$ cat src/rtl/receive_state_machine_pkg.sv
// Shared types and helpers for the eUSCI_A UART receiver: state encodings,
// shadowed frame format and the data-bit shift helper.
package receive_state_machine_pkg;

  localparam int OVERSAMPLE_DEF = 16;

  typedef enum logic [2:0] {
    IDLE   = 3'd0,
    START  = 3'd1,
    DATA   = 3'd2,
    PARITY = 3'd3,
    STOP   = 3'd4
  } rx_state_t;

  typedef struct packed {
    logic pen;
    logic par;
    logic msb;
    logic b7;
    logic spb;
  } rx_cfg_t;

  // LSB-first fills from the top of the 7/8-bit field; MSB-first fills from bit 0.
  function automatic logic [7:0] shift_in(input logic [7:0] sr, input logic b,
                                          input logic msb, input logic b7);
    logic [7:0] r;
    if (msb)     r = {sr[6:0], b};
    else if (b7) r = {1'b0, b, sr[6:1]};
    else         r = {b, sr[7:1]};
    if (b7) r[7] = 1'b0;
    return r;
  endfunction

endpackage

$ cat src/rtl/receive_state_machine_rx_bit_sampler.sv
// Rx synchronizer, per-bit tick counter and bit decision for the UART receiver.
// UART_RX_MAJORITY_EN selects 2-of-3 voting around the bit centre.
module rx_bit_sampler #(
  parameter int OVERSAMPLE = 16
) (
  input  logic BITCLK,
  input  logic reset,
  input  logic Rx,
  input  logic restart,
  input  logic active,
  output logic fall,
  output logic bit_val,
  output logic bit_valid
);

  localparam int C  = OVERSAMPLE / 2;
  localparam int TW = $clog2(OVERSAMPLE);

  logic          s1, s2, prev;
  logic [TW-1:0] tick;

  // tick tracks (cycles since the start edge) mod OVERSAMPLE, so the edge cycle is tick 0
  always_ff @(posedge BITCLK) begin
    if (!reset) begin
      s1   <= 1'b1;
      s2   <= 1'b1;
      prev <= 1'b1;
      tick <= '0;
    end else begin
      s1   <= Rx;
      s2   <= s1;
      prev <= s2;
      if (restart)     tick <= TW'(1);
      else if (active) tick <= (tick == TW'(OVERSAMPLE - 1)) ? '0 : tick + 1'b1;
      else             tick <= '0;
    end
  end

  assign fall = prev & ~s2;

`ifdef UART_RX_MAJORITY_EN
  logic samp_a, samp_b;

  always_ff @(posedge BITCLK) begin
    if (!reset) begin
      samp_a <= 1'b0;
      samp_b <= 1'b0;
    end else begin
      if (tick == TW'(C - 1)) samp_a <= s2;
      if (tick == TW'(C))     samp_b <= s2;
    end
  end

  assign bit_val   = (samp_a & samp_b) | (samp_a & s2) | (samp_b & s2);
  assign bit_valid = active && (tick == TW'(C + 1));
`else
  assign bit_val   = s2;
  assign bit_valid = active && (tick == TW'(C));
`endif

endmodule

$ cat src/rtl/receive_state_machine.sv
// eUSCI_A UART receive FSM: frames one character from Rx and emits the buffer
// write strobe plus flag pulses. Build option: UART_RX_MAJORITY_EN (see sampler).
module receive_state_machine
  import receive_state_machine_pkg::*;
#(
  parameter int OVERSAMPLE = OVERSAMPLE_DEF
) (
  input  logic       BITCLK,
  input  logic       reset,
  input  logic       wUCPEN,
  input  logic       wUCPAR,
  input  logic       wUCMSB,
  input  logic       wUC7BIT,
  input  logic       wUCSPB,
  input  logic       Rx,
  input  logic       RxBufFull,
  output logic [7:0] RxData,
  output logic       RxBufWrite,
  output logic       setRXIFG,
  output logic       setUCFE,
  output logic       setUCPE,
  output logic       setUCOE,
  output logic       setUCBRK,
  output logic       RxBusy
);

  rx_state_t  state, state_nxt;
  rx_cfg_t    cfg;
  logic [7:0] shreg;
  logic [2:0] bit_cnt;
  logic       par_acc, pe, any_one;
  logic       fall, bit_val, bit_valid, start_det, last_bit;
  logic       unused_spb;

  assign start_det = (state == IDLE) && fall;
  assign last_bit  = bit_cnt == (cfg.b7 ? 3'd6 : 3'd7);

  rx_bit_sampler #(.OVERSAMPLE(OVERSAMPLE)) u_sampler (
    .BITCLK    (BITCLK),
    .reset     (reset),
    .Rx        (Rx),
    .restart   (start_det),
    .active    (state != IDLE),
    .fall      (fall),
    .bit_val   (bit_val),
    .bit_valid (bit_valid)
  );

  always_ff @(posedge BITCLK) begin
    if (!reset) state <= IDLE;
    else        state <= state_nxt;
  end

  always_ff @(posedge BITCLK) begin
    if (!reset) begin
      cfg     <= '0;
      shreg   <= '0;
      bit_cnt <= '0;
      par_acc <= 1'b0;
      pe      <= 1'b0;
      any_one <= 1'b0;
    end else if (start_det) begin
      cfg     <= '{pen: wUCPEN, par: wUCPAR, msb: wUCMSB, b7: wUC7BIT, spb: wUCSPB};
      bit_cnt <= '0;
      par_acc <= 1'b0;
      pe      <= 1'b0;
      any_one <= 1'b0;
    end else if (bit_valid) begin
      case (state)
        DATA: begin
          shreg   <= shift_in(shreg, bit_val, cfg.msb, cfg.b7);
          bit_cnt <= bit_cnt + 3'd1;
          par_acc <= par_acc ^ bit_val;
          any_one <= any_one | bit_val;
        end
        PARITY: begin
          // expected parity bit: data XOR for even sense, its complement for odd
          pe      <= bit_val != (par_acc ^ ~cfg.par);
          any_one <= any_one | bit_val;
        end
        default: ;
      endcase
    end
  end

  // Second stop bit only matters to the transmitter; reception ends after the first.
  assign unused_spb = cfg.spb;

  always_comb begin
    state_nxt  = state;
    RxBufWrite = 1'b0;
    setRXIFG   = 1'b0;
    setUCFE    = 1'b0;
    setUCPE    = 1'b0;
    setUCOE    = 1'b0;
    setUCBRK   = 1'b0;
    case (state)
      IDLE:   if (fall) state_nxt = START;
      START:  if (bit_valid) state_nxt = bit_val ? IDLE : DATA;
      DATA:   if (bit_valid && last_bit) state_nxt = cfg.pen ? PARITY : STOP;
      PARITY: if (bit_valid) state_nxt = STOP;
      STOP: begin
        if (bit_valid) begin
          state_nxt  = IDLE;
          RxBufWrite = reset;
          setRXIFG   = reset;
          setUCFE    = reset & ~bit_val;
          setUCPE    = reset & pe;
          setUCOE    = reset & RxBufFull;
          setUCBRK   = reset & ~any_one & ~bit_val;
        end
      end
      default: state_nxt = IDLE;
    endcase
  end

  assign RxBusy = state != IDLE;
  assign RxData = shreg;

endmodule

$ cat config.mk
export PLATFORM = ihp-sg13g2
export DESIGN_NAME = receive_state_machine
export DESIGN_NICKNAME = d
export VERILOG_FILES = /design/src/rtl/receive_state_machine_pkg.sv /design/src/rtl/receive_state_machine_rx_bit_sampler.sv /design/src/rtl/receive_state_machine.sv
export SDC_FILE = /design/constraint.sdc
export NUM_CORES = 1
export LEC_CHECK = 0
export BUFFER_PORTS_ARGS = -buffer_cell sg13g2_buf_1
export CORE_UTILIZATION = 47
export DETAILED_ROUTE_END_ITERATION = 8
export PLACE_DENSITY = 0.77
export RECOVER_POWER = 25
export SYNTH_ARGS = -nofsm -noshare
export SYNTH_HDL_FRONTEND = slang
export SYNTH_SLANG_ARGS = --single-unit
$ cat constraint.sdc
create_clock -name BITCLK -period 1.4 [get_ports BITCLK]
set_input_delay 0.07 -clock BITCLK [delete_from_list [all_inputs] [get_ports BITCLK]]
set_output_delay 0.07 -clock BITCLK [all_outputs]
set_load 0.1 [all_outputs]
# Yosys cells after proc, flatten, opt, wreduce, memory -nomap -nowiden
# Cells that the tools add are included.
# totals
regBits,28
latch_bits,0
mem_bits_rw,0
mem_bits_ro,0
input_bits,9
output_inout_bits,15
memories,0
# classes
add_sub_neg,2
multipliers,0
div,0
order_cmp,0
eq_ne,13
shifts,0
n_mux,25
bitwise_logic,15
n_reduce_logical,13
# op_table
operator,n
$mux W3,6
$mux W8,2
$mux W1,15
$pmux W3 S5,1
$ne A2 B2 Y1 const B,5
$eq A4 B4 Y1 const B,2
$and A1 B1 Y1,6
$eq A3 B2 Y1 const B,2
$not A1 Y1,6
$reduce_and A2 Y1,3
$reduce_and A5 Y1,1
$add A4 B1 Y4 const B,1
$reduce_or A2 Y1,2
$reduce_or A4 Y1,1
$add A3 B1 Y3 const B,1
$eq A3 B1 Y1 const B,1
$eq A3 B3 Y1,1
$eq A3 B3 Y1 const B,1
$logic_and A1 B1 Y1,3
$logic_not A3 Y1,1
$reduce_and A3 Y1,1
$reduce_bool A3 Y1,1
$mux W2,1
$xor A1 B1 Y1,2
2 further kinds,2

# Depth between registers and ports, before layout
# Gate-level depths: netlist of run 1.
# depth
word_depth,5
mapped_depth,5
ltp_nobuf,4

# Hierarchy
# Synthesis of run 1 repeated with hierarchy kept, for this count alone.
# unflattened
hier_cells,161
hier_area_um2,2745.1
# modules_own_cells
module,n_inst,cells_each,area_per_inst_um2,seq_area_each_um2
receive_state_machine,1,134,2217.2,1028.8
rx_bit_sampler,1,27,528.0,342.9

# Least setup slack after synthesis of run 1
# No wires, ideal clock.
# synth_path
path_type,flip-flop to output port
from,register state[0]
to,output port setUCBRK
arrival_ns,2.098
required_ns,1.330
path_slack_ns,-0.768
stages_incl_launch_ff,5
n_path_buf,0
path_cell_list,dfrbpq_1 > or2_1 > nor4_2 > and2_1 > and2_1
# synth_between
elab_chain_len,4
elab_cells_between_ends,5
cone_classes,1 x eq/ne; 2 x mux; 2 x reduce/logical
# synth_rtl
element,line,rtl
start: declaration,receive_state_machine.sv:27,"rx_state_t state, state_nxt;"
start signal: assignment,receive_state_machine.sv:51,else state <= state_nxt;
$reduce_bool A3 Y1,receive_state_machine.sv:43,".active (state != IDLE),"
$logic_and A1 B1 Y1,receive_state_machine_rx_bit_sampler.sv:58,assign bit_valid = active && (tick == TW'(C));
$mux W1,receive_state_machine.sv:103,if (bit_valid) begin
$mux W1 *,receive_state_machine.sv:97,case (state)
end: declaration,receive_state_machine.sv:23,"output logic setUCBRK,"
# Every way passes the cells marked *; elsewhere a longest branch is shown, timed or not.

# Worst setup path in the final report of run 1
# Ends and elaborated chain as after synthesis.

==> results of run 1 <==
## routing by layer
layer   vias up  track usage  routed length [um]
Metal1      635            -                   -
Metal2      497        0.143                2460
Metal3       18       0.0769                1810
Metal4        0      0.00312                 116
Metal5        -            0                   0
## sequential cells by signal (all words and copies together), names as in the netlist
signal             cells
RxData                 8
any_one                1
bit_cnt                3
cfg                    4
par_acc                1
pe                     1
state                  3
u_sampler.bit_val      1
u_sampler.prev         1
u_sampler.s1           1
u_sampler.tick         4
## repair_timing
action                     CTS  global route
gates resized for setup      0             1
setup buffers                0             1
setup endpoints to repair    0             1
## worst reg2reg max path: stages (launching register included)
cell      delay, ns
dfrbpq_2       0.21
nand2b_1       0.16
nor4_2         0.27
buf_1          0.22
nand3b_1       0.11
a21oi_1        0.09
## cells in the mapped netlist
cell type  instances  area share
xor2_1             4       0.021
buf_2              1      0.0033
a21o_1             1      0.0047
tiehi              1      0.0027
mux2_1            11       0.073
nor2b_1            6       0.020
or2_1              3       0.010
nor2_1            22       0.059
nor3_1            10       0.033
mux2_2             4       0.029
or2_2              1      0.0040
or3_2              1      0.0053
a22oi_1            2      0.0080
xnor2_1            3       0.016
and2_1            10       0.033
buf_1              3      0.0080
buf_8              1      0.0087
nand2b_1           7       0.023
nand2_1            8       0.021
nand4_1            2      0.0080
nand3b_1           3       0.014
nor4_2             2       0.016
and3_1             1      0.0047
buf_4              1      0.0053
a21oi_1            7       0.023
nand3_1            3       0.010
o21ai_1            5       0.017
dfrbpq_1          28        0.50
inv_1              6       0.012
## stage by stage
| step | hold WS [ns] | setup WS [ns] |
|---|---|---|
| 2_1_floorplan | 0.167 | -0.520 |
| 3_3_place_gp | 0.229 | 0.289 |
| 3_5_place_dp | 0.227 | 0.242 |
| 4_1_cts | 0.0175 | 0.000487 |
| 5_1_grt | 0.0152 | 0.000881 |
| 6_report | 0.0218 | 0.0880 |
## cell families (layout without fill, tap and decap cells)
kind of cell	count (synthesis)	after routing
and+or+nand+nor	79	79
DFF	28	28
AOI/OAI and AO/OA	15	15
muxes	15	15
buffers and inverters	12	44
xor gates and xnor gates	7	7
other	1	28
## how the worst min path moves through the flow
stage / endpoint / start / slack (ns) / cells after the start
floorplan: u_sampler.s1$_SDFF_PN1_ / Rx / 0.17 / 1
global placement: u_sampler.s1$_SDFF_PN1_ / Rx / 0.23 / 2
detailed placement: u_sampler.s1$_SDFF_PN1_ / Rx / 0.23 / 2
CTS: u_sampler.s1$_SDFF_PN1_ / Rx / 0.02 / 2
global route: u_sampler.s1$_SDFF_PN1_ / Rx / 0.02 / 2
finish: u_sampler.s1$_SDFF_PN1_ / Rx / 0.02 / 2
## power by group
group,switching [uW],internal [uW],total [uW]
sequential,6.66,1080,1090
combinational,43.4,28.8,72.2
clock,169,156,326
total,220,1270,1490
## layout make-up
cell class / instances / area, sq um / area share
timing repair buffer: 30 / 299 / 0.0921
inverter: 6 / 32.7 / 0.0101
tie: 28 / 203 / 0.0625
clock buffer: 8 / 94.3 / 0.0290
multi-input combinational: 116 / 1240 / 0.383
sequential: 28 / 1380 / 0.423
==> summary.txt, run 1 <==
Power
  • Worst VDD drop: 2.92 mV
  • Leakage: 0.152 uW
  • Total Power: 1490 uW
  • Cell area power density: 457 nW/um^2

Detailed routing
  • Via density: 5.32
  • Final ANT Viol Nets: 0
  • 1st-iter DRT viols: 82
  • Vias: 1,150
  • Detailed-router iteration count before antenna repair: 4
  • Final WL: 4380 um
  • Drt drc: 0
  • Routed len/inst: 20.3 um

Critical path
  • Critical-path top delay cell: dfrbpq_1
  • Buf+Inv Stages, Crit Path: 2
  • FF-to-FF End: RxData[7]$_SDFFE_PN0P_
  • Cell depth of the worst setup path: 6
  • Startpoint types: register
  • Critical path arrival: 1.24 ns
  • Crit path max-delay family: simple AND/OR/NAND/NOR gates
  • Cell count of the worst reg-to-reg path: 5
  • Most frequent cell on the critical path: and2_2
  • CP required: 1.33 ns
  • CP peak stage delay: 0.22 ns
  • Critical R2R Launch: u_sampler.tick[2]$_SDFF_PP0_
  • Crit end category: primary output
  • Setup slack, reg-to-reg: 0.21 ns
  • CP Launch Point: state[0]$_SDFFE_PN0P_
  • CP max FO: 5
  • Worst setup path end: setUCBRK
  • Crit path cell chain: buf_2, or2_1, nor4_2, and2_2, and2_2, buf_8
  • Setup CP Type: reg2out

Placement
  • # port buffers: 22
  • Post-DP Area: 3150 sq um
  • Placer congestion estimate: 0.469
  • Post-DP HPWL: 3470 um
  • Post-placement cell count: 207

Logic synthesis
  • Post-synthesis compound-gate area fraction: 0.0527
  • Synthesis Warnings: 1
  • Xor/xnor share of the synthesized area: 0.0374
  • Mux contribution to synthesized area: 0.103
  • Simple-gate share of the synthesized area: 0.262
  • Syn avg cell area: 17.3 sq um
  • #FFs+latches synth: 28
  • Syn Inst Count: 157
  • Netlist cell types: 29
  • Largest family of logic cells by synthesized area: simple AND/OR/NAND/NOR gates
  • Synthesized area: 2720 sq um
  • Seq/Total Area, Yosys: 0.505

GRT
  • Vias in the first global route: 1,215
  • First-pass GRT wire length: 7350 um
  • GRT Residual Overflow: 0
  • Largest net degree at the start of global routing: 9
  • Initial antenna violation count: 0
  • Tot GR Track Use: 0.0534

Final layout
  • Share of cells above drive strength 1: 0.120
  • ANT cells: 0
  • Most frequent cells in the layout: tiehi, dfrbpq_1, buf_1, nor2_1, mux2_1
  • Util after Layout: 0.600
  • Most common cell after layout, fill and taps aside: tiehi
  • Layout Area Growth over Synthesis: 19.6%
  • Final net count: 224
  • Design Area, Final: 3250 sq um
  • Non-filler cells, final: 216
  • Fill cells: 280

Run
  • Max Cap Viol: 0

STA
  • Rel. slew slack: 0.831
  • Worst Tran Pin Value: 0.424 ns
  • Highest clock rate: 762 MHz
  • Fin Clk Skew: 0.00482 ns
  • Final Max Tran Viols: 0
  • Final Setup Violations: 0
  • Period utilisation layout: 0.937
  • Unrepaired setup endpoints after global routing: false
  • Setup tns final: 0 ns
  • Final hold vios: 0
  • Fin crit period: 1.31 ns
  • Max-fanout violation count: 0

Floorplanning
  • CORE AREA: 5410 sq um
  • N_taps: 0
  • Initial Utilization: 0.502
  • Chip Width: 111 um
  • Rows: 19
  • DIE AREA: 12,300 sq um
  • IO Pins: 24
  • DIE HEIGHT: 111 um

Clock tree
  • Root buffer cell: buf_4
  • CTS Buf Count: 5
  • TritonCTS clock tree: built
  • # hold bufs at CTS: 0
  • Max clock buf depth: 2
  • Clock Latency Late Sink: 0.20 ns
  • CTS sink cnt: 28
  • H-tree levels: 2
  • Worst-path clk slew: 0.05 ns

Min path
  • Worst Hold Class: in2reg

Outcome
  • Status: completed
Power figures use the tool's default switching activity.
==> inputs of run 2 (changes only) <==
Settings changed: HOLD_SLACK_MARGIN set to 0.03, PLACE_DENSITY 0.77 to unset, PLACE_DENSITY_LB_ADDON set to 0.25.
==> summary.txt, run 2 (synthesized netlist as in run 1, its figures left out) <==
Outcome
  • Status: completed

Clock tree
  • H-tree levels: 2 (unchanged)
  • Clock Latency Late Sink: 0.20 ns (about the same)
  • Setup Buffers After CTS: 0 (unchanged)
  • Post_cts resized: 0 (unchanged)
  • Root buffer cell: buf_4
  • TritonCTS clock tree: built
  • CTS sink cnt: 28 (unchanged)
  • # hold bufs at CTS: 1 (+1)
  • CTS Buf Count: 5 (unchanged)
  • Max clock buf depth: 2 (unchanged)
  • Worst-path clk slew: 0.05 ns (about the same)

STA
  • Final hold vios: 0 (unchanged)
  • Max-fanout violation count: 0 (unchanged)
  • Final worst setup slack: 0.136 ns (+0.0479 ns)
  • Final Max Tran Viols: 0 (unchanged)
  • Setup tns final: 0 ns (unchanged)
  • Fin Clk Skew: 0.00413 ns (-0.000684 ns)
  • Fin crit period: 1.26 ns (-0.0479 ns)
  • Final Setup Violations: 0 (unchanged)
  • Unrepaired setup endpoints after global routing: false
  • Worst Tran Pin Value: 0.421 ns (-0.00246 ns)
  • Rel. slew slack: 0.832 (+0.000981)
  • Hold_ws: 0.138 ns (+0.116 ns)
  • Highest clock rate: 791 MHz (+3.8%)
  • Period utilisation layout: 0.903 (-0.0342)

Floorplanning
  • DIE HEIGHT: 111 um (unchanged)
  • Chip Width: 111 um (unchanged)
  • Rows: 19 (unchanged)
  • N_taps: 0 (unchanged)
  • CORE AREA: 5410 sq um (unchanged)
  • Initial Utilization: 0.502 (unchanged)
  • IO Pins: 24 (unchanged)
  • DIE AREA: 12,300 sq um (unchanged)

Detailed routing
  • 1st-iter DRT viols: 71 (-13%)
  • Final WL: 4330 um (-1.1%)
  • Final ANT Viol Nets: 0 (unchanged)
  • Vias: 1,170 (+1.7%)
  • Via density: 5.42 (+1.7%)
  • Detailed-router iteration count before antenna repair: 4 (unchanged)
  • Drt drc: 0 (unchanged)
  • Routed len/inst: 20.1 um (-1.1%)

Placement
  • Post-placement cell count: 208 (+0.48%)
  • # port buffers: 22 (unchanged)
  • Placer congestion estimate: 0.464 (-1.0%)
  • Worst Setup Slack post-DPL: 0.184 ns (-0.0572 ns)
  • Post-DP HPWL: 3410 um (-1.7%)

Power
  • Cell area power density: 454 nW/um^2 (-0.74%)
  • Worst VDD drop: 7.79 mV (+170%)
  • Total Power: 1480 uW (-0.52%)
  • Leakage: 0.151 uW (-0.67%)

Final layout
  • Largest register FFs: 8 (unchanged)
  • ANT cells: 0 (unchanged)
  • Share of cells above drive strength 1: 0.116 (-0.00463)
  • Layout Area Growth over Synthesis: 19.8%
  • Most common cell after layout, fill and taps aside: tiehi
  • Non-filler cells, final: 216 (unchanged)
  • Fill cells: 283 (+1.1%)
  • Most frequent cells in the layout: tiehi, dfrbpq_1, buf_1, nor2_1, mux2_1
  • Final net count: 225 (+0.45%)

Critical path
  • CP required: 1.33 ns (about the same)
  • Critical-path top delay cell: nor4_2
  • FF-to-FF End: RxData[3]$_SDFFE_PN0P_
  • Most frequent cell on the critical path: and2_2
  • Startpoint types: register
  • CP peak stage delay: 0.25 ns (+0.03 ns)
  • CP max FO: 5 (unchanged)
  • Setup CP Type: reg2out
  • Critical R2R Launch: u_sampler.tick[2]$_SDFF_PP0_
  • Crit end category: primary output
  • Critical path arrival: 1.19 ns (-0.05 ns)
  • Buf+Inv Stages, Crit Path: 1 (-1)
  • Cell count of the worst reg-to-reg path: 6 (+1)
  • Crit path cell chain: nand2b_1, nor4_2, and2_2, and2_2, buf_8
  • Setup slack, reg-to-reg: 0.16 ns (-0.05 ns)
  • Crit path max-delay family: simple AND/OR/NAND/NOR gates

GRT
  • Initial antenna violation count: 0 (unchanged)
  • GRT Residual Overflow: 0 (unchanged)
  • Largest net degree at the start of global routing: 9 (unchanged)
  • Tot GR Track Use: 0.0522 (-0.00118)
  • Vias in the first global route: 1,241 (+2.1%)
  • First-pass GRT wire length: 7100 um (-3.4%)

Min path
  • Worst hold start: reset
  • Worst Hold Class: in2reg
  • Hold path endpoint: u_sampler.tick[3]$_SDFF_PP0_
  • Hold path cells: 3 (+1)

Run
  • Max Cap Viol: 0 (unchanged)
[run 2: cell count changes in the layout (fill, tap and decap cells not counted), sizes merged]
cell / delta
buf: -1
dlygate4sd3: +1
[run 2: cell type report]
cell class | instances | area (sq um) | area share
Timing Repair Buffer | 31 | 314 | 0.0964
Tie cell | 28 | 203 | 0.0624
Clock buffer | 7 | 87.1 | 0.0267
Sequential cell | 28 | 1380 | 0.422
Multi-Input combinational cell | 116 | 1240 | 0.382
Inverter | 6 | 32.7 | 0.0100
[run 2: per-stage QoR]
step           instance area, sq um   util
6_report                       3260  0.602
5_1_grt                        3260  0.602
4_1_cts                        3260  0.602
3_5_place_dp                   3150  0.583
3_3_place_gp                   3150  0.583
2_1_floorplan                  2920      -
[run 2: layer usage]
| layer | track usage | vias to the layer above | share of wire | wire length [um] |
|---|---|---|---|---|
| Metal1 | - | 635 | - | - |
| Metal2 | 0.128 | 525 | 0.54 | 2330 |
| Metal3 | 0.0859 | 10 | 0.45 | 1960 |
| Metal5 | 0 | - | 0 | 0 |
| Metal4 | 0 | 0 | 0.010 | 45 |
[run 2: worst max-delay path by stage]
stage	from	cells past startpoint	slack (ns)	end
3_3_place_gp	u_sampler.tick[2]$_SDFF_PP0_	6	0.26	RxData[3]$_SDFFE_PN0P_
5_1_grt	u_sampler.tick[2]$_SDFF_PP0_	5	0.04	setUCBRK
2_1_floorplan	u_sampler.tick[2]$_SDFF_PP0_	4	-0.52	setUCBRK
3_5_place_dp	u_sampler.tick[2]$_SDFF_PP0_	6	0.18	RxData[3]$_SDFFE_PN0P_
6_report	u_sampler.tick[2]$_SDFF_PP0_	5	0.14	setUCBRK
4_1_cts	u_sampler.tick[2]$_SDFF_PP0_	5	0.10	setUCBRK
[run 2: where the power goes]
group          internal, uW  switching [uW]  total, uW
Sequential             1080            7.08       1090
Combinational          29.9            41.7       71.7
Clock                   148             170        318
[run 2: worst reg2reg max path, delay by kind of cell, from the launching register on]
family        cells  stage delay (ns)
buf+inv           2             0.35
flops             1             0.21
simple gates      4             0.54
==> inputs of run 3 (changes only) <==
Settings changed: PLACE_DENSITY set to 0.69, PLACE_DENSITY_LB_ADDON 0.25 to unset.
==> summary.txt, run 3 (synthesized netlist as in run 1, its figures left out) <==
STA
  • Rel. slew slack: 0.830 (-0.00152)
  • Worst Tran Pin Value: 0.425 ns (+0.00381 ns)
  • Highest clock rate: 794 MHz (+0.44%)
  • Final Setup Violations: 0 (unchanged)
  • Setup tns final: 0 ns (unchanged)
  • Unrepaired setup endpoints after global routing: false
  • Hold_ws: 0.150 ns (+0.0118 ns)
  • Max-fanout violation count: 0 (unchanged)
  • Fin crit period: 1.26 ns (-0.00554 ns)
  • Fin Clk Skew: 0.00277 ns (-0.00136 ns)
  • Period utilisation layout: 0.899 (-0.00396)
  • Final hold vios: 0 (unchanged)
  • Final Max Tran Viols: 0 (unchanged)

Final layout
  • Register area: 1380 sq um (unchanged)
  • Layout Area Growth over Synthesis: 20.4%
  • Fill cells: 304 (+7.4%)
  • Design Area, Final: 3270 sq um (+0.50%)
  • Non-filler cells, final: 218 (+0.93%)
  • Largest register FFs: 8 (unchanged)
  • ANT cells: 0 (unchanged)
  • Most common cell after layout, fill and taps aside: tiehi
  • Share of cells above drive strength 1: 0.119 (+0.00353)
  • Final net count: 226 (+0.44%)
  • Most frequent cells in the layout: tiehi, buf_1, dfrbpq_1, nor2_1, mux2_1
  • Multi-input logic area: 1240 sq um (unchanged)

GRT
  • Tot GR Track Use: 0.0516 (-0.000588)
  • Vias in the first global route: 1,174 (-5.4%)
  • GRT Residual Overflow: 0 (unchanged)
  • Largest net degree at the start of global routing: 9 (unchanged)
  • First-pass GRT wire length: 7210 um (+1.5%)
  • Initial antenna violation count: 0 (unchanged)

Critical path
  • FF-to-FF End: par_acc$_SDFFE_PP0P_
  • CP peak stage delay: 0.21 ns (-0.04 ns)
  • Crit path cell chain: buf_1, or2_1, nor4_2, and2_2, and2_2, buf_8
  • Startpoint types: register
  • Critical path arrival: 1.19 ns (about the same)
  • Critical-path top delay cell: dfrbpq_1
  • CP max FO: 5 (unchanged)
  • Crit end category: primary output
  • CP required: 1.33 ns (about the same)
  • Critical R2R Launch: u_sampler.tick[3]$_SDFF_PP0_
  • Crit path max-delay family: simple AND/OR/NAND/NOR gates
  • Most frequent cell on the critical path: and2_2
  • Setup slack, reg-to-reg: 0.18 ns (+0.02 ns)
  • Setup CP Type: reg2out
  • Cell count of the worst reg-to-reg path: 5 (-1)
  • Buf+Inv Stages, Crit Path: 2 (+1)

Clock tree
  • CTS sink cnt: 28 (unchanged)
  • TritonCTS clock tree: built
  • H-tree levels: 2 (unchanged)
  • Max clock buf depth: 2 (unchanged)
  • Post_cts resized: 0 (unchanged)
  • CTS Buf Count: 5 (unchanged)
  • Root buffer cell: buf_4
  • Worst-path clk slew: 0.05 ns (about the same)
  • Clock Latency Late Sink: 0.19 ns (about the same)

Detailed routing
  • Drt drc: 0 (unchanged)
  • Final ANT Viol Nets: 0 (unchanged)
  • Via density: 5.34 (-1.3%)
  • 1st-iter DRT viols: 40 (-44%)
  • Vias: 1,165 (-0.43%)
  • Routed len/inst: 19.8 um (-1.1%)
  • Detailed-router iteration count before antenna repair: 4 (unchanged)
  • Final WL: 4330 um (-0.14%)

Power
  • Sw frac: 0.144 (-0.00383)
  • Reported net switching power: 213 uW (-2.4%)
  • Leakage: 0.147 uW (-2.9%)
  • Clk pwr share: 0.216 (about the same)
  • Combinational group share of total power: 0.050 (+0.002)
  • Part of the power in registers: 0.734 (-0.002)
  • Internal Power: 1270 uW (+0.68%)
  • Cell area power density: 453 nW/um^2 (-0.27%)
  • Worst VDD drop: 4.64 mV (-40%)

Min path
  • Hold path cells: 3 (unchanged)
  • Worst Hold Class: in2reg
  • Hold path endpoint: cfg[4]$_SDFFE_PN0P_
  • Worst hold start: wUCPEN

Placement
  • Post-placement cell count: 208 (unchanged)
  • Placer congestion estimate: 0.481 (+3.6%)
  • # port buffers: 22 (unchanged)
  • Post-DP HPWL: 3480 um (+2.1%)
  • Post-DP Area: 3150 sq um (unchanged)

Floorplanning
  • N_taps: 0 (unchanged)
  • CORE AREA: 5410 sq um (unchanged)
  • Initial Utilization: 0.502 (unchanged)
  • DIE AREA: 12,300 sq um (unchanged)
  • Chip Width: 111 um (unchanged)
  • Rows: 19 (unchanged)
  • DIE HEIGHT: 111 um (unchanged)
  • IO Pins: 24 (unchanged)

Outcome
  • Status: completed

Run
  • Max Cap Viol: 0 (unchanged)
[run 3: worst register-to-register path, delay by kind of cell (launching register included)]
kind / cells / stage delay (ns)
AOI/OAI and AO/OA: 1 / 0.09
DFF: 1 / 0.22
buffers and inverters: 1 / 0.23
and+or+nand+nor: 3 / 0.56
[run 3: routing by layer]
layer / global-route usage / wire [um] / vias to the layer above
Metal1: - / - / 642
Metal2: 0.132 / 2370 / 502
Metal3: 0.0812 / 1870 / 21
Metal4: 0 / 88 / 0
Metal5: 0 / 0 / -
[run 3: worst max-delay path by stage]
stage / slack [ns] / depth (start not counted) / start / to
6_report: 0.14 / 6 / state[0]$_SDFFE_PN0P_ / setUCBRK
5_1_grt: 0.07 / 5 / u_sampler.tick[3]$_SDFF_PP0_ / par_acc$_SDFFE_PP0P_
4_1_cts: 0.05 / 6 / state[0]$_SDFFE_PN0P_ / setUCBRK
3_5_place_dp: 0.19 / 5 / u_sampler.tick[1]$_SDFF_PP0_ / par_acc$_SDFFE_PP0P_
3_3_place_gp: 0.24 / 5 / u_sampler.tick[2]$_SDFF_PP0_ / par_acc$_SDFFE_PP0P_
2_1_floorplan: -0.52 / 4 / u_sampler.tick[2]$_SDFF_PP0_ / setUCBRK
[run 3: area by class of cell]
cell class,count,area share
Clock buffer,8,0.0288
Sequential cell,28,0.420
Inverter,6,0.00998
Tie cell,28,0.0621
Timing Repair Buffer,32,0.0987
Multi-Input combinational cell,116,0.380
[run 3: metrics by stage]
stage	util	setup slack [ns]	total power [uW]
after floorplan	-	-0.520	1160
after global placement	0.583	0.241	1170
after detailed placement	0.583	0.187	1170
after CTS	0.603	0.0493	1490
after global routing	0.605	0.0675	1530
final	0.605	0.141	1480
[run 3: timing repair]
action | in CTS | in global routing
hold buffers | 1 | 0
setup buffers | 0 | 1
hold endpoints to repair | 1 | 0
endpoints found under the setup margin | 0 | 1
[run 3: power by group through the flow]
stage	Sequential, uW	Clock (uW)	Combinational [uW]
after floorplan	1100	0	55.1
after global placement	1100	0	69.4
after detailed placement	1100	0	71.3
after CTS	1090	330	73.2
after global routing	1090	362	82.6
final	1090	320	74.1
